--- src/rtl/div_sqrt_arbiter_mvp_if.sv ---
// Bundles requester, core and response signals of the div/sqrt arbiter.
// slave: arbiter view; master: view of the surrounding requesters and core.
interface div_sqrt_arbiter_mvp_if #(
  parameter int NUM_REQ = 2
);
  logic [NUM_REQ-1:0]    Req_Valid_SI;
  logic [NUM_REQ-1:0]    Req_Ready_SO;
  logic [NUM_REQ-1:0]    Req_Sqrt_SI;
  logic [NUM_REQ*64-1:0] Req_Operand_a_DI;
  logic [NUM_REQ*64-1:0] Req_Operand_b_DI;
  logic [NUM_REQ*3-1:0]  Req_RM_DI;
  logic [NUM_REQ*2-1:0]  Req_Format_sel_DI;
  logic [NUM_REQ*6-1:0]  Req_Precision_ctl_DI;
  logic                  Core_Div_start_SO;
  logic                  Core_Sqrt_start_SO;
  logic [63:0]           Core_Operand_a_DO;
  logic [63:0]           Core_Operand_b_DO;
  logic [2:0]            Core_RM_SO;
  logic [1:0]            Core_Format_sel_SO;
  logic [5:0]            Core_Precision_ctl_SO;
  logic                  Core_Done_SI;
  logic [63:0]           Core_Result_DI;
  logic [4:0]            Core_Fflags_SI;
  logic [NUM_REQ-1:0]    Resp_Valid_SO;
  logic [NUM_REQ-1:0]    Resp_Ready_SI;
  logic [63:0]           Resp_Result_DO;
  logic [4:0]            Resp_Fflags_DO;
  logic                  Busy_SO;

  modport slave (
    input  Req_Valid_SI, Req_Sqrt_SI, Req_Operand_a_DI, Req_Operand_b_DI,
           Req_RM_DI, Req_Format_sel_DI, Req_Precision_ctl_DI,
           Core_Done_SI, Core_Result_DI, Core_Fflags_SI, Resp_Ready_SI,
    output Req_Ready_SO, Core_Div_start_SO, Core_Sqrt_start_SO,
           Core_Operand_a_DO, Core_Operand_b_DO, Core_RM_SO, Core_Format_sel_SO,
           Core_Precision_ctl_SO, Resp_Valid_SO, Resp_Result_DO, Resp_Fflags_DO,
           Busy_SO
  );

  modport master (
    output Req_Valid_SI, Req_Sqrt_SI, Req_Operand_a_DI, Req_Operand_b_DI,
           Req_RM_DI, Req_Format_sel_DI, Req_Precision_ctl_DI,
           Core_Done_SI, Core_Result_DI, Core_Fflags_SI, Resp_Ready_SI,
    input  Req_Ready_SO, Core_Div_start_SO, Core_Sqrt_start_SO,
           Core_Operand_a_DO, Core_Operand_b_DO, Core_RM_SO, Core_Format_sel_SO,
           Core_Precision_ctl_SO, Resp_Valid_SO, Resp_Result_DO, Resp_Fflags_DO,
           Busy_SO
  );
endinterface

--- src/rtl/div_sqrt_arbiter_mvp.sv ---
// Round-robin arbiter/sequencer sharing one div/sqrt core between NUM_REQ requesters.
// Defining DIV_SQRT_ARB_TIMEOUT_EN adds a BUSY watchdog and the Timeout_SO port.
module div_sqrt_arbiter_mvp #(
  parameter int NUM_REQ = 2,
  parameter int ID_W    = (NUM_REQ > 1) ? $clog2(NUM_REQ) : 1
) (
  input  logic Clk_CI,
  input  logic Rst_RBI,
`ifdef DIV_SQRT_ARB_TIMEOUT_EN
  output logic Timeout_SO,
`endif
  div_sqrt_arbiter_mvp_if.slave bus
);
  localparam int C_RM = 3;
  localparam int C_FS = 2;
  localparam int C_PC = 6;

  typedef enum logic [1:0] {
    IDLE  = 2'd0,
    ISSUE = 2'd1,
    BUSY  = 2'd2,
    RESP  = 2'd3
  } state_e;

  state_e              state_q, state_d;
  logic [ID_W-1:0]     ptr_q, ptr_d;
  logic [ID_W-1:0]     id_q, id_d;
  logic                sqrt_q, sqrt_d;
  logic [63:0]         opa_q, opa_d;
  logic [63:0]         opb_q, opb_d;
  logic [C_RM-1:0]     rm_q, rm_d;
  logic [C_FS-1:0]     fs_q, fs_d;
  logic [C_PC-1:0]     pc_q, pc_d;
  logic [63:0]         res_q, res_d;
  logic [4:0]          ffl_q, ffl_d;
  logic                div_start_q, div_start_d;
  logic                sqrt_start_q, sqrt_start_d;
  logic                busy_q, busy_d;
  logic [NUM_REQ-1:0]  resp_vld_q, resp_vld_d;
  logic [NUM_REQ-1:0]  req_ready_s;
  logic                gnt_vld_s;
  logic [ID_W-1:0]     gnt_id_s;
  logic [ID_W:0]       sum_s;
  logic [ID_W:0]       idx_s;
`ifdef DIV_SQRT_ARB_TIMEOUT_EN
  logic [6:0]          to_cnt_q, to_cnt_d;
  logic                timeout_q, timeout_d;
`endif

  logic [63:0]     opa_arr_s [NUM_REQ];
  logic [63:0]     opb_arr_s [NUM_REQ];
  logic [C_RM-1:0] rm_arr_s  [NUM_REQ];
  logic [C_FS-1:0] fs_arr_s  [NUM_REQ];
  logic [C_PC-1:0] pc_arr_s  [NUM_REQ];

  for (genvar gi = 0; gi < NUM_REQ; gi++) begin : g_unpack
    assign opa_arr_s[gi] = bus.Req_Operand_a_DI[64*gi +: 64];
    assign opb_arr_s[gi] = bus.Req_Operand_b_DI[64*gi +: 64];
    assign rm_arr_s[gi]  = bus.Req_RM_DI[C_RM*gi +: C_RM];
    assign fs_arr_s[gi]  = bus.Req_Format_sel_DI[C_FS*gi +: C_FS];
    assign pc_arr_s[gi]  = bus.Req_Precision_ctl_DI[C_PC*gi +: C_PC];
  end

  // Scan downwards so the closest valid requester after the pointer is the last one written.
  always_comb begin
    gnt_vld_s = 1'b0;
    gnt_id_s  = '0;
    sum_s     = '0;
    idx_s     = '0;
    for (int k = NUM_REQ - 1; k >= 0; k--) begin
      sum_s     = {1'b0, ptr_q} + (ID_W+1)'(k);
      idx_s     = (sum_s >= (ID_W+1)'(NUM_REQ)) ? (sum_s - (ID_W+1)'(NUM_REQ)) : sum_s;
      gnt_vld_s = gnt_vld_s | bus.Req_Valid_SI[idx_s[ID_W-1:0]];
      gnt_id_s  = bus.Req_Valid_SI[idx_s[ID_W-1:0]] ? idx_s[ID_W-1:0] : gnt_id_s;
    end
  end

  always_comb begin
    state_d      = state_q;
    ptr_d        = ptr_q;
    id_d         = id_q;
    sqrt_d       = sqrt_q;
    opa_d        = opa_q;
    opb_d        = opb_q;
    rm_d         = rm_q;
    fs_d         = fs_q;
    pc_d         = pc_q;
    res_d        = res_q;
    ffl_d        = ffl_q;
    resp_vld_d   = resp_vld_q;
    div_start_d  = 1'b0;
    sqrt_start_d = 1'b0;
    req_ready_s  = '0;
`ifdef DIV_SQRT_ARB_TIMEOUT_EN
    to_cnt_d     = to_cnt_q;
    timeout_d    = 1'b0;
`endif
    case (state_q)
      IDLE: begin
        if (gnt_vld_s) begin
          req_ready_s[gnt_id_s] = 1'b1;
          id_d         = gnt_id_s;
          sqrt_d       = bus.Req_Sqrt_SI[gnt_id_s];
          opa_d        = opa_arr_s[gnt_id_s];
          opb_d        = opb_arr_s[gnt_id_s];
          rm_d         = rm_arr_s[gnt_id_s];
          fs_d         = fs_arr_s[gnt_id_s];
          pc_d         = pc_arr_s[gnt_id_s];
          ptr_d        = (gnt_id_s == ID_W'(NUM_REQ - 1)) ? '0 : (gnt_id_s + ID_W'(1));
          div_start_d  = ~bus.Req_Sqrt_SI[gnt_id_s];
          sqrt_start_d = bus.Req_Sqrt_SI[gnt_id_s];
          state_d      = ISSUE;
        end else begin
          state_d = IDLE;
        end
      end
      ISSUE: begin
`ifdef DIV_SQRT_ARB_TIMEOUT_EN
        to_cnt_d = 7'd0;
`endif
        state_d = BUSY;
      end
      BUSY: begin
        // Done takes priority over the watchdog when both land in the same cycle.
        if (bus.Core_Done_SI) begin
          res_d             = bus.Core_Result_DI;
          ffl_d             = bus.Core_Fflags_SI;
          resp_vld_d        = '0;
          resp_vld_d[id_q]  = 1'b1;
          state_d           = RESP;
        end
`ifdef DIV_SQRT_ARB_TIMEOUT_EN
        else if (to_cnt_q == 7'd99) begin
          res_d             = 64'h7FF8_0000_0000_0000;
          ffl_d             = 5'b10000;
          resp_vld_d        = '0;
          resp_vld_d[id_q]  = 1'b1;
          timeout_d         = 1'b1;
          state_d           = RESP;
        end else begin
          to_cnt_d = to_cnt_q + 7'd1;
          state_d  = BUSY;
        end
`else
        else begin
          state_d = BUSY;
        end
`endif
      end
      RESP: begin
        if (bus.Resp_Ready_SI[id_q]) begin
          resp_vld_d = '0;
          state_d    = IDLE;
        end else begin
          state_d = RESP;
        end
      end
      default: begin
        resp_vld_d = '0;
        state_d    = IDLE;
      end
    endcase
    busy_d = (state_d != IDLE);
  end

  always_ff @(posedge Clk_CI or negedge Rst_RBI) begin
    if (!Rst_RBI) begin
      state_q      <= IDLE;
      ptr_q        <= '0;
      id_q         <= '0;
      sqrt_q       <= 1'b0;
      opa_q        <= 64'd0;
      opb_q        <= 64'd0;
      rm_q         <= '0;
      fs_q         <= '0;
      pc_q         <= '0;
      res_q        <= 64'd0;
      ffl_q        <= 5'd0;
      resp_vld_q   <= '0;
      div_start_q  <= 1'b0;
      sqrt_start_q <= 1'b0;
      busy_q       <= 1'b0;
`ifdef DIV_SQRT_ARB_TIMEOUT_EN
      to_cnt_q     <= 7'd0;
      timeout_q    <= 1'b0;
`endif
    end else begin
      state_q      <= state_d;
      ptr_q        <= ptr_d;
      id_q         <= id_d;
      sqrt_q       <= sqrt_d;
      opa_q        <= opa_d;
      opb_q        <= opb_d;
      rm_q         <= rm_d;
      fs_q         <= fs_d;
      pc_q         <= pc_d;
      res_q        <= res_d;
      ffl_q        <= ffl_d;
      resp_vld_q   <= resp_vld_d;
      div_start_q  <= div_start_d;
      sqrt_start_q <= sqrt_start_d;
      busy_q       <= busy_d;
`ifdef DIV_SQRT_ARB_TIMEOUT_EN
      to_cnt_q     <= to_cnt_d;
      timeout_q    <= timeout_d;
`endif
    end
  end

  assign bus.Req_Ready_SO          = req_ready_s;
  assign bus.Core_Div_start_SO     = div_start_q;
  assign bus.Core_Sqrt_start_SO    = sqrt_start_q;
  assign bus.Core_Operand_a_DO     = opa_q;
  assign bus.Core_Operand_b_DO     = opb_q;
  assign bus.Core_RM_SO            = rm_q;
  assign bus.Core_Format_sel_SO    = fs_q;
  assign bus.Core_Precision_ctl_SO = pc_q;
  assign bus.Resp_Valid_SO         = resp_vld_q;
  assign bus.Resp_Result_DO        = res_q;
  assign bus.Resp_Fflags_DO        = ffl_q;
  assign bus.Busy_SO               = busy_q;
`ifdef DIV_SQRT_ARB_TIMEOUT_EN
  assign Timeout_SO                = timeout_q;
`endif
endmodule

--- src/flat_wrapper.sv ---
// flat-port wrapper written by rule: the top's interface ports become plain ports
module div_sqrt_arbiter_mvp_flat 
#(
  parameter int NUM_REQ = 2,
  parameter int ID_W    = (NUM_REQ > 1) ? $clog2(NUM_REQ) : 1
)
  (Clk_CI, Rst_RBI, bus_Req_Valid_SI, bus_Req_Sqrt_SI, bus_Req_Operand_a_DI, bus_Req_Operand_b_DI, bus_Req_RM_DI, bus_Req_Format_sel_DI, bus_Req_Precision_ctl_DI, bus_Core_Done_SI, bus_Core_Result_DI, bus_Core_Fflags_SI, bus_Resp_Ready_SI, bus_Req_Ready_SO, bus_Core_Div_start_SO, bus_Core_Sqrt_start_SO, bus_Core_Operand_a_DO, bus_Core_Operand_b_DO, bus_Core_RM_SO, bus_Core_Format_sel_SO, bus_Core_Precision_ctl_SO, bus_Resp_Valid_SO, bus_Resp_Result_DO, bus_Resp_Fflags_DO, bus_Busy_SO);
  div_sqrt_arbiter_mvp_if #(.NUM_REQ(NUM_REQ)) bus_i ();
  input  logic Clk_CI;
  input  logic Rst_RBI;
  input wire logic [$bits(bus_i.Req_Valid_SI)-1:0] bus_Req_Valid_SI;
  input wire logic [$bits(bus_i.Req_Sqrt_SI)-1:0] bus_Req_Sqrt_SI;
  input wire logic [$bits(bus_i.Req_Operand_a_DI)-1:0] bus_Req_Operand_a_DI;
  input wire logic [$bits(bus_i.Req_Operand_b_DI)-1:0] bus_Req_Operand_b_DI;
  input wire logic [$bits(bus_i.Req_RM_DI)-1:0] bus_Req_RM_DI;
  input wire logic [$bits(bus_i.Req_Format_sel_DI)-1:0] bus_Req_Format_sel_DI;
  input wire logic [$bits(bus_i.Req_Precision_ctl_DI)-1:0] bus_Req_Precision_ctl_DI;
  input wire logic [$bits(bus_i.Core_Done_SI)-1:0] bus_Core_Done_SI;
  input wire logic [$bits(bus_i.Core_Result_DI)-1:0] bus_Core_Result_DI;
  input wire logic [$bits(bus_i.Core_Fflags_SI)-1:0] bus_Core_Fflags_SI;
  input wire logic [$bits(bus_i.Resp_Ready_SI)-1:0] bus_Resp_Ready_SI;
  output wire logic [$bits(bus_i.Req_Ready_SO)-1:0] bus_Req_Ready_SO;
  output wire logic [$bits(bus_i.Core_Div_start_SO)-1:0] bus_Core_Div_start_SO;
  output wire logic [$bits(bus_i.Core_Sqrt_start_SO)-1:0] bus_Core_Sqrt_start_SO;
  output wire logic [$bits(bus_i.Core_Operand_a_DO)-1:0] bus_Core_Operand_a_DO;
  output wire logic [$bits(bus_i.Core_Operand_b_DO)-1:0] bus_Core_Operand_b_DO;
  output wire logic [$bits(bus_i.Core_RM_SO)-1:0] bus_Core_RM_SO;
  output wire logic [$bits(bus_i.Core_Format_sel_SO)-1:0] bus_Core_Format_sel_SO;
  output wire logic [$bits(bus_i.Core_Precision_ctl_SO)-1:0] bus_Core_Precision_ctl_SO;
  output wire logic [$bits(bus_i.Resp_Valid_SO)-1:0] bus_Resp_Valid_SO;
  output wire logic [$bits(bus_i.Resp_Result_DO)-1:0] bus_Resp_Result_DO;
  output wire logic [$bits(bus_i.Resp_Fflags_DO)-1:0] bus_Resp_Fflags_DO;
  output wire logic [$bits(bus_i.Busy_SO)-1:0] bus_Busy_SO;
  assign bus_i.Req_Valid_SI = bus_Req_Valid_SI;
  assign bus_i.Req_Sqrt_SI = bus_Req_Sqrt_SI;
  assign bus_i.Req_Operand_a_DI = bus_Req_Operand_a_DI;
  assign bus_i.Req_Operand_b_DI = bus_Req_Operand_b_DI;
  assign bus_i.Req_RM_DI = bus_Req_RM_DI;
  assign bus_i.Req_Format_sel_DI = bus_Req_Format_sel_DI;
  assign bus_i.Req_Precision_ctl_DI = bus_Req_Precision_ctl_DI;
  assign bus_i.Core_Done_SI = bus_Core_Done_SI;
  assign bus_i.Core_Result_DI = bus_Core_Result_DI;
  assign bus_i.Core_Fflags_SI = bus_Core_Fflags_SI;
  assign bus_i.Resp_Ready_SI = bus_Resp_Ready_SI;
  assign bus_Req_Ready_SO = bus_i.Req_Ready_SO;
  assign bus_Core_Div_start_SO = bus_i.Core_Div_start_SO;
  assign bus_Core_Sqrt_start_SO = bus_i.Core_Sqrt_start_SO;
  assign bus_Core_Operand_a_DO = bus_i.Core_Operand_a_DO;
  assign bus_Core_Operand_b_DO = bus_i.Core_Operand_b_DO;
  assign bus_Core_RM_SO = bus_i.Core_RM_SO;
  assign bus_Core_Format_sel_SO = bus_i.Core_Format_sel_SO;
  assign bus_Core_Precision_ctl_SO = bus_i.Core_Precision_ctl_SO;
  assign bus_Resp_Valid_SO = bus_i.Resp_Valid_SO;
  assign bus_Resp_Result_DO = bus_i.Resp_Result_DO;
  assign bus_Resp_Fflags_DO = bus_i.Resp_Fflags_DO;
  assign bus_Busy_SO = bus_i.Busy_SO;
  div_sqrt_arbiter_mvp #(.NUM_REQ(NUM_REQ), .ID_W(ID_W)) u_core (.Clk_CI(Clk_CI), .Rst_RBI(Rst_RBI), .bus(bus_i));
endmodule
--- config.mk ---
export PLATFORM = asap7
export DESIGN_NAME = div_sqrt_arbiter_mvp_flat
export DESIGN_NICKNAME = d
export VERILOG_FILES = /design/src/rtl/div_sqrt_arbiter_mvp_if.sv /design/src/rtl/div_sqrt_arbiter_mvp.sv /design/src/flat_wrapper.sv
export SDC_FILE = /design/constraint.sdc
export NUM_CORES = 1
export LEC_CHECK = 0
export BUFFER_PORTS_ARGS = -buffer_cell BUFx2_ASAP7_75t_R
export CORE_AREA = 1.2 1.2 18.2 18.4
export CORNER = BC
export CTS_BUF_LIST = BUFx8_ASAP7_75t_R BUFx16f_ASAP7_75t_R
export DETAILED_ROUTE_END_ITERATION = 7
export DIE_AREA = 0 0 19.4 19.6
export PLACE_DENSITY = 0.95
export SYNTH_ARGS = -nofsm -noshare
export SYNTH_HDL_FRONTEND = slang
export SYNTH_SLANG_ARGS = --single-unit
export TNS_END_PERCENT = 10
--- constraint.sdc ---
# times in ps, capacitances in fF
create_clock -name Clk_CI -period 270 [get_ports Clk_CI]
set_input_delay 0 -clock Clk_CI [delete_from_list [all_inputs] [get_ports Clk_CI]]
set_output_delay 0 -clock Clk_CI [all_outputs]
set_load 2 [all_outputs]
==> results of run 1 <==
[logic make-up (layout without fill, tap and decap cells)]
kind of cell    Yosys count  count (layout)  share of synthesized area, %
compound gates          220             220                          23.2
simple gates             83              83                          5.37
flops                   217             217                          60.3
other cells               1             217                        0.0321
buf+inv                 282            1606                          11.1
[through the flow]
stage          util [%]  hold slack [ps]
3_5_place_dp       65.2             18.3
5_1_grt            86.4            -45.0
4_1_cts            75.9            -46.9
2_1_floorplan         -            -16.9
6_report           86.4            -44.0
3_3_place_gp       65.2             18.2
[layout make-up]
| class | count | area (sq um) |
|---|---|---|
| Clock buffer | 30 | 5.25 |
| Inverter | 220 | 9.62 |
| Tie cell | 217 | 9.49 |
| Tap cell | 126 | 3.67 |
| Fill cell | 699 | 39.3 |
| Timing Repair Buffer | 1346 | 99.3 |
| Sequential cell | 217 | 82.3 |
| Clock inverter | 10 | 0.467 |
| Multi-Input combinational cell | 303 | 39.0 |
[worst paths after layout]
check / startpoint / depth (start not counted) / endpoint
max reg2reg: u_core.state_q[1] / 7 / u_core.bus.Core_Operand_a_DO[9]
min in group asynchronous: Rst_RBI / 5 / u_core.bus.Core_Operand_a_DO[14]
min: bus_Req_Operand_b_DI[101] / 2 / u_core.bus.Core_Operand_b_DO[37]
max: u_core.state_q[1] / 7 / u_core.bus.Core_Operand_a_DO[9]
min reg2reg: u_core.id_q / 1 / u_core.bus.Resp_Valid_SO[0]
max in group asynchronous: Rst_RBI / 5 / u_core.bus.Resp_Result_DO[0]
[report_power, final]
part	internal [mW]	switching [mW]	total (mW)
combinational	2.29	1.98	4.27
sequential	2.03	0.269	2.30
clock	0.508	0.459	0.967
total	4.83	2.71	7.54
[timing repair]
action | in CTS | in global routing
setup buffers | 0 | 0
hold endpoints to repair | 269 | 268
hold buffers | 345 | 412
[flip-flops by register name, indices dropped and copies added, names as in the netlist]
signal                            count
u_core.bus.Core_Format_sel_SO         2
u_core.bus.Core_RM_SO                 3
u_core.bus.Resp_Result_DO            64
u_core.id_q                           1
u_core.bus.Resp_Fflags_DO             5
u_core.bus.Core_Div_start_SO          1
u_core.ptr_q                          1
u_core.state_q                        2
u_core.bus.Core_Precision_ctl_SO      6
u_core.bus.Resp_Valid_SO              2
u_core.bus.Core_Operand_b_DO         64
u_core.bus.Core_Sqrt_start_SO         1
u_core.bus.Core_Operand_a_DO         64
u_core.bus.Busy_SO                    1
[per-layer routing]
layer | GRT usage, % | vias to the layer above | wire (um)
M5 | 10.7 | 6 | 828
M2 | 31.4 | 8778 | 1620
M4 | 10.1 | 685 | 1600
M6 | 0 | 0 | 13
M1 | - | 5619 | -
M7 | 0 | - | 0
M3 | 35.1 | 3055 | 3600
[worst max-delay path: stages (launching register included)]
cell and delay, ps:
DFFASRHQNx1 55, NAND2x1 29, NOR2x2 36, BUFx24 36
AO222x2 44, BUFx2 14, BUFx2 12, BUFx2 13
[cell usage after synthesis]
cell type      n  share of area (%)
AND2x2        72                4.6
AND2x4         1               0.11
AND3x1         2               0.13
AO21x1        72                4.6
AO21x2         1              0.075
AO222x2      139                 18
AO22x1         2               0.19
AOI21x1        1              0.086
BUFx12f        1               0.19
BUFx2         49                2.6
BUFx3          2               0.13
BUFx6f        10                1.1
DFFASRHQNx1  217                 60
INVx1        220                7.1
NAND2x1        1              0.064
NOR2x1         2               0.13
OA211x2        2               0.17
OA21x2         3               0.22
OR2x2          2               0.13
OR3x1          3               0.19
TIEHIx1        1              0.032
==> summary.txt, run 1 <==
Clocking
  • H-tree depth: 1
  • Clock Latency Late Sink: 62 ps
  • PostCTS Resize Cnt: 0
  • CTS sink count: 217
  • CTS buffer count: 24
  • Clk slew on worst S/H paths: 14 ps
  • Clock buffer depth: 3
  • CTS tree: built
  • Root buffer cell: BUFx8

Place
  • IO buf count: 570
  • Placed Cells: 1672
  • GPL Wtd Cong: 0.619
  • Pre-CTS setup slack: 58.6 ps
  • Placement Cell Area: 188 sq um
  • Detail Placement HPWL: 3570 um

STA
  • Worst hold slack: -44.0 ps
  • Slew Viols, Final: 0
  • Final Hold Fails: 129
  • Slew @ Worst Pin: 216 ps
  • Clock Skews: 3.48 ps
  • Final setup vio count: 0
  • Setup TNS: 0 ps
  • Rel. slew slack: 32.6%
  • Period utilization: 99.6%
  • Max Freq: 3720 MHz
  • Crit path time final: 269 ps
  • Post-route setup slack: 1.20 ps
  • RSZ-0062 raised after global routing: false

Run status
  • Failing checks: negative hold slack
  • Run status: finished, violations left

Setup path
  • Critical path class: reg -> reg
  • CP Launch Type: flop
  • Worst Path Required: 328 ps
  • Flop2flop setup slack: 1 ps
  • Worst setup EP type: flop
  • Crit-path max FO: 69
  • Crit path DAT: 327 ps

Layout
  • Share of layout cells above drive strength 1: 68.2%
  • Post-Layout Inst Area: 249 sq um
  • Ant diodes: 0
  • Commonest non-fill, non-tap cell in the layout: BUFx2
  • Non-filler cells, final: 2469
  • Area grow syn2layout: 82.7%
  • Nets: 2685
  • Most frequent cells in the layout: BUFx2 (1326), INVx1 (228), DFFASRHQNx1 (217), TIEHIx1 (217), AO222x2 (139)

Drt
  • Drt total wl: 7660 um
  • Drt wl/cell: 3.10 um
  • DRT antenna net count: 0
  • Residual DRC: 0
  • Drt first pass iters: 5
  • Vias per cell: 7.35
  • Initial DRC count: 636
  • Via count: 18100

Yosys
  • Syn Inst Count: 803
  • Synthesis-stage register bit count: 217
  • Sequential-to-total area share from yosys stat: 60.3%
  • Ys Warns: 1
  • Post-synthesis cell type count: 21
  • Mapped cell area: 136 sq um
  • Syn_area_per_cell: 0.170 sq um

Power
  • P per Cell Area: 30300 nW/um^2
  • Total power: 7.54 mW
  • Leakage power: 118 nW
  • Worst vdd ir: 15100 uV

Global route
  • Vias in the first global route: 14000
  • GRT Total Usage: 17.6%
  • Pin count of the biggest net entering global routing: 80
  • Overflow after GRT: 0
  • First-pass GRT wire length: 8340 um

Floorplanning
  • Die Width: 19.4 um
  • Std cell rows: 63
  • IO Count: 571
  • Die outline area: 380 sq um
  • Core area: 288 sq um
  • Die Span Y: 19.6 um
  • Initial Utilization: 47.3%

Hold path
  • Worst min-delay path class: in -> reg

Job
  • Maxcap violations: 0
Power figures use the tool's default switching activity.
==> run 2: changes to the inputs <==
CORE_AREA = 1.2 1.2 20.8 19.1   (was 1.2 1.2 18.2 18.4)
DIE_AREA = 0 0 22 20.3   (was 0 0 19.4 19.6)
MAX_ROUTING_LAYER = M5   (was unset)
PLACE_DENSITY = 0.83   (was 0.95)
==> run 2 against run 1 <==
  * The flow still finishes with violations (negative hold slack)
  * Clock-buffer cell count is 3 higher
  * Largest cell class unchanged
  * Combinational power decreased by 3%
  * Wire length down 14%
  * Critical endpoint is now u_core.bus.Core_Operand_a_DO[16]
  * Critical path type unchanged
  * Sequential power is 2% lower
  * Sequential cell count unchanged
  * Die area increased by 17%
  * Maximum frequency rose by 4.2%
  * Critical path depth unchanged
  * Hold slack got worse by 1.6 ps
  * Via count shrank 6.7%
==> summary.txt, run 2 (synthesized netlist as in run 1, its figures left out) <==
Power
  • Switching portion of total power: 34.3% (-1.7 points)
  • Leakage power: 118 nW (+0.20%)
  • Net Sw Power: 2.55 mW (-5.9%)
  • P_int: 4.89 mW (+1.2%)
  • Worst vdd ir: 7880 uV (-48%)
  • P per Cell Area: 29700 nW/um^2 (-1.7%)
  • Sequential group share of total power: 30.4% (about the same)
  • Clk pwr share: 13.7% (+0.9 points)
  • Comb pwr share: 55.9% (-0.7 points)

Global route
  • First-pass GRT wire length: 7710 um (-7.5%)
  • GRT Total Usage: 18.0% (+0.41 points)
  • Vias in the first global route: 13300 (-5.2%)
  • Pin count of the biggest net entering global routing: 66 (-18%)
  • Overflow after GRT: 0 (unchanged)

STA
  • Crit path time final: 258 ps (-10.9 ps)
  • Worst hold slack: -45.6 ps (-1.56 ps)
  • Final Hold Fails: 132 (+2.3%)
  • Period utilization: 95.5% (-4.0 points)
  • RSZ-0062 raised after global routing: false
  • Final setup vio count: 0 (unchanged)
  • Clock Skews: 4.08 ps (+0.604 ps)
  • Rel. slew slack: 52.9% (+20 points)
  • Slew Viols, Final: 0 (unchanged)
  • Slew @ Worst Pin: 151 ps (-65.2 ps)
  • Setup TNS: 0 ps (unchanged)
  • Max Freq: 3880 MHz (+4.2%)

Setup path
  • CP Cell Sequence: NAND2x1 -> AO21x2 -> BUFx3 -> AO222x2 -> BUFx2 -> BUFx2 -> BUFx2
  • Critical path class: reg -> reg
  • Worst Path Required: 318 ps (-10 ps)
  • CP Launch Type: flop
  • CP max-delay cell: DFFASRHQNx1
  • Worst setup EP type: flop
  • Critical path's largest stage delay: 54 ps (about the same)
  • Crit-path max FO: 36 (-48%)
  • CP dominant cell by count: BUFx2
  • Crit path DAT: 306 ps (-21 ps)

Place
  • GPL Wtd Cong: 0.673 (+8.8%)
  • Placed Cells: 1677 (+0.30%)
  • Detail Placement HPWL: 3550 um (-0.52%)
  • IO buf count: 570 (unchanged)

Floorplanning
  • Die Width: 22 um (+13%)
  • Core area: 343 sq um (+19%)
  • IO Count: 571 (unchanged)
  • Initial Utilization: 39.7% (-7.5 points)
  • Die outline area: 447 sq um (+17%)
  • Std cell rows: 65 (+3.2%)
  • Die Span Y: 20.3 um (+3.6%)

Drt
  • DRT antenna net count: 0 (unchanged)
  • Initial DRC count: 396 (-38%)
  • Via count: 16900 (-6.7%)
  • Drt first pass iters: 4 (-1)
  • Residual DRC: 0 (unchanged)
  • Drt total wl: 6620 um (-14%)
  • Vias per cell: 6.82 (-7.2%)
  • Drt wl/cell: 2.67 um (-14%)

Layout
  • Core Util, Final: 72.9% (-13 points)
  • Commonest non-fill, non-tap cell in the layout: BUFx2
  • Final-layout fill cell count: 1114 (+59%)
  • Nets: 2691 (+0.22%)
  • Share of layout cells above drive strength 1: 68.3% (+0.079 points)
  • Most frequent cells in the layout: BUFx2 (1329), INVx1 (229), DFFASRHQNx1 (217), TIEHIx1 (217), AO222x2 (139)
  • Non-filler cells, final: 2482 (+0.53%)
  • Ant diodes: 0 (unchanged)
  • Area grow syn2layout: 83.4%

Clocking
  • Postcts setup bufs: 0 (unchanged)
  • Clock Latency Late Sink: 63 ps (about the same)
  • Clock buffer depth: 3 (unchanged)
  • CTS buffer count: 26 (+8.3%)
  • CTS tree: built
  • H-tree depth: 1 (unchanged)
  • CTS sink count: 217 (unchanged)
  • Clk slew on worst S/H paths: 13 ps (about the same)
  • Root buffer cell: BUFx8

Job
  • Maxcap violations: 0 (unchanged)

Run status
  • Run status: finished, violations left
  • Failing checks: negative hold slack

Hold path
  • Worst min-delay path class: in -> reg
run 2: cell count changes in the layout (fill, tap and decap cells not counted), sizes merged:
cell and delta:
BUF +7, CKINVDC +1, INV +1
run 2: through the flow:
stage	worst slack, ps	power [mW]	area [sq um]	hold WS, ps
2_1_floorplan	92.3	4.18	146	-16.9
3_3_place_gp	62.5	5.12	188	11.6
3_5_place_dp	59.9	5.16	188	11.1
4_1_cts	13.8	6.63	220	-47.9
5_1_grt	6.46	7.60	250	-48.0
6_report	12.1	7.43	250	-45.6
run 2: worst max-delay path, delay by kind of cell, from the launching register on:
family | cells | cell delay (ps)
AOI/OAI and AO/OA | 2 | 62
and+or+nand+nor | 1 | 28
buffers and inverters | 4 | 74
DFF | 1 | 54
run 2: cell type report:
class / count / area (sq um) / area share, %
timing repair buffer: 1350 / 99.2 / 39.7
sequential: 217 / 82.3 / 32.9
multi-input combinational: 303 / 39.0 / 15.6
inverter: 220 / 9.62 / 3.85
tie: 217 / 9.49 / 3.80
clock buffer: 33 / 5.77 / 2.31
tap: 130 / 3.79 / 1.52
clock inverter: 12 / 0.860 / 0.344
run 2: final timing paths:
kind | start | slack (ps) | end | cells after the start
setup reg to reg | u_core.state_q[1] | 12 | u_core.bus.Core_Operand_a_DO[16] | 7
hold reg to reg | u_core.id_q | 49 | u_core.bus.Resp_Valid_SO[0] | 1
min in group asynchronous | Rst_RBI | 2 | u_core.bus.Core_Precision_ctl_SO[4] | 5
hold / removal | bus_Req_Operand_b_DI[16] | -46 | u_core.bus.Core_Operand_b_DO[16] | 2
max in group asynchronous | Rst_RBI | 217 | u_core.bus.Resp_Result_DO[49] | 5
setup / recovery | u_core.state_q[1] | 12 | u_core.bus.Core_Operand_a_DO[16] | 7
run 2: power by group through the flow:
stage | logic, mW | registers (mW) | clock network [mW]
3_3_place_gp | 2.89 | 2.23 | 0
5_1_grt | 4.27 | 2.28 | 1.06
2_1_floorplan | 1.96 | 2.22 | 0
4_1_cts | 3.40 | 2.22 | 1.00
3_5_place_dp | 2.91 | 2.24 | 0
6_report | 4.15 | 2.26 | 1.02
run 2: timing repair:
item,in CTS,in global routing
endpoints found under the hold margin,338,216
gates resized for setup,0,0
hold buffers,346,414
setup endpoints to repair,0,0
run 2: routing by layer:
metal  routed length (um)  vias to the layer above  GRT usage [%]
M1                      -                     5634              -
M2                   1660                     8493           27.1
M3                   3140                     2299           26.8
M4                   1170                      495           6.95
M5                    646                        0           7.48
M6                      0                        0              -
M7                      0                        -              -
==> run 3: changes to the inputs <==
clock period = 320 ps   (was 270 ps; I/O delays follow)
==> run 3 against run 2 <==
  * The flow still finishes with violations (negative hold slack)
  * Non-clock buffer count increased by 7
  * Final cell count increased by 0.36%
  * Die area unchanged
  * Worst setup slack improved by 9.7 ps
  * Wire length decreased by 1.4%
  * Critical path type unchanged
  * Largest power group unchanged
==> summary.txt, run 3 (synthesized netlist as in run 1, its figures left out) <==
Drt
  • Residual DRC: 0 (unchanged)
  • DRT antenna net count: 0 (unchanged)
  • Initial DRC count: 520 (+31%)
  • Drt first pass iters: 4 (unchanged)
  • Drt total wl: 6520 um (-1.4%)
  • Drt wl/cell: 2.62 um (-1.8%)
  • Vias per cell: 6.83 (+0.23%)
  • Via count: 17000 (+0.59%)

Power
  • P per Cell Area: 25200 nW/um^2 (-15%)
  • Sequential group share of total power: 30.2% (-0.2 points)
  • Leakage power: 118 nW (+0.50%)
  • Worst vdd ir: 7110 uV (-9.8%)
  • P_int: 4.15 mW (-15%)
  • Switching portion of total power: 34.2% (-0.084 points)
  • Clk pwr share: 13.7% (about the same)
  • Comb pwr share: 56.0% (about the same)
  • Net Sw Power: 2.15 mW (-15%)

Setup path
  • Critical path class: reg -> reg
  • CP Launch Type: flop
  • Crit path DAT: 360 ps (+53 ps)
  • Buf/Inv on CP: 4 (unchanged)
  • CP max-delay cell: DFFASRHQNx1
  • Critical path's largest stage delay: 54 ps (about the same)
  • CP Cell Sequence: NAND2x1 -> AO21x2 -> BUFx6f -> AO222x2 -> BUFx2 -> BUFx2 -> BUFx2
  • Family with the most delay on the worst path: buffers and inverters
  • CP dominant cell by count: BUFx2
  • Crit-path max FO: 48 (+33%)
  • Worst Path Required: 381 ps (+63 ps)
  • Worst setup EP type: flop

Floorplanning
  • Die Span Y: 20.3 um (unchanged)
  • Die Width: 22 um (unchanged)
  • Initial Utilization: 39.7% (unchanged)
  • Std cell rows: 65 (unchanged)
  • Core area: 343 sq um (unchanged)
  • Die outline area: 447 sq um (unchanged)
  • IO Count: 571 (unchanged)

Layout
  • Nets: 2698 (+0.26%)
  • Ant diodes: 0 (unchanged)
  • Commonest non-fill, non-tap cell in the layout: BUFx2
  • Non-filler cells, final: 2491 (+0.36%)
  • Final-layout fill cell count: 1088 (-2.3%)
  • Area grow syn2layout: 83.7%
  • Share of layout cells above drive strength 1: 68.4% (about the same)
  • Most frequent cells in the layout: BUFx2 (1335), INVx1 (231), DFFASRHQNx1 (217), TIEHIx1 (217), AO222x2 (139)
  • Core Util, Final: 73.0% (+0.12 points)

Clocking
  • CTS sink count: 217 (unchanged)
  • Clock buffer depth: 3 (unchanged)
  • Clk slew on worst S/H paths: 13 ps (about the same)
  • Clock Latency Late Sink: 62 ps (about the same)
  • CTS buffer count: 26 (unchanged)
  • Hold buffer count at cts: 348 (+0.58%)
  • Root buffer cell: BUFx8
  • H-tree depth: 1 (unchanged)
  • PostCTS Resize Cnt: 0 (unchanged)
  • CTS tree: built
  • Postcts setup bufs: 0 (unchanged)

STA
  • Setup TNS: 0 ps (unchanged)
  • Clock Skews: 3.66 ps (-0.416 ps)
  • Max Freq: 3350 MHz (-14%)
  • Final setup vio count: 0 (unchanged)
  • Slew @ Worst Pin: 187 ps (+36.3 ps)
  • RSZ-0062 raised after global routing: false
  • Crit path time final: 298 ps (+40.3 ps)
  • Rel. slew slack: 41.6% (-11 points)
  • Period utilization: 93.2% (-2.3 points)
  • Final Hold Fails: 130 (-1.5%)
  • Worst hold slack: -35.6 ps (+9.95 ps)
  • Slew Viols, Final: 0 (unchanged)

Place
  • GPL Wtd Cong: 0.661 (-1.9%)
  • Placed Cells: 1678 (+0.060%)
  • Detail Placement HPWL: 3560 um (+0.24%)
  • IO buf count: 570 (unchanged)

Global route
  • Overflow after GRT: 0 (unchanged)
  • Pin count of the biggest net entering global routing: 72 (+9.1%)
  • GRT Total Usage: 18.0% (about the same)
  • First-pass GRT wire length: 7720 um (+0.12%)
  • Vias in the first global route: 13500 (+1.6%)

Job
  • Maxcap violations: 0 (unchanged)

Run status
  • Failing checks: negative hold slack
  • Run status: finished, violations left

Hold path
  • Worst min-delay path class: in -> reg
run 3: metrics by stage:
| stage | area, sq um | hold slack [ps] | total power, mW | setup slack (ps) |
|---|---|---|---|---|
| 2_1_floorplan | 146 | -16.9 | 3.52 | 142 |
| 3_5_place_dp | 188 | 15.2 | 4.36 | 85.2 |
| 5_1_grt | 250 | -37.3 | 6.44 | 25.3 |
| 3_3_place_gp | 188 | 14.7 | 4.33 | 90.8 |
| 4_1_cts | 220 | -47.8 | 5.60 | 66.4 |
| 6_report | 250 | -35.6 | 6.30 | 21.7 |
run 3: path summary, 6_finish.rpt:
| check | start | endpoint | slack, ps | cells after the start |
|---|---|---|---|---|
| min reg2reg | u_core.id_q | u_core.bus.Resp_Valid_SO[0] | 51 | 1 |
| max reg2reg | u_core.state_q[0] | u_core.bus.Core_Operand_b_DO[48] | 22 | 7 |
| min in group asynchronous | Rst_RBI | u_core.id_q | 12 | 6 |
| min | bus_Req_Operand_b_DI[29] | u_core.bus.Core_Operand_b_DO[29] | -36 | 3 |
| max | u_core.state_q[0] | u_core.bus.Core_Operand_b_DO[48] | 22 | 7 |
| max in group asynchronous | Rst_RBI | u_core.bus.Core_Operand_a_DO[26] | 247 | 7 |
run 3: worst register-to-register path: stages (launching register included):
cell and delay, ps:
DFFASRHQNx1 54, NAND2x1 21, AO21x2 49, BUFx6f 90, AO222x2 43, BUFx2 14
BUFx2 13, BUFx2 13
run 3: routing by layer:
metal	routed length [um]	share of wire, %	track usage, %	vias to the layer above
M4	1150	18	6.10	491
M6	0	0	-	0
M1	-	-	-	5650
M5	570	8.7	7.82	0
M3	3150	48	26.6	2311
M7	0	0	-	-
M2	1650	25	27.8	8569
run 3: area by class of cell:
type	instances	area [sq um]	share of cell area, %
Clock inverter	14	0.700	0.279
Timing Repair Buffer	1357	99.8	39.8
Tie cell	217	9.49	3.79
Inverter	220	9.62	3.84
Multi-Input combinational cell	303	39.0	15.6
Sequential cell	217	82.3	32.8
Clock buffer	33	5.77	2.31
Tap cell	130	3.79	1.51
run 3: power by group through the flow:
stage,clock network (mW),logic [mW],registers (mW)
finish,0.864,3.53,1.91
global route,0.890,3.63,1.92
CTS,0.848,2.88,1.87
detailed placement,0,2.47,1.89
global placement,0,2.44,1.89
floorplan,0,1.65,1.87
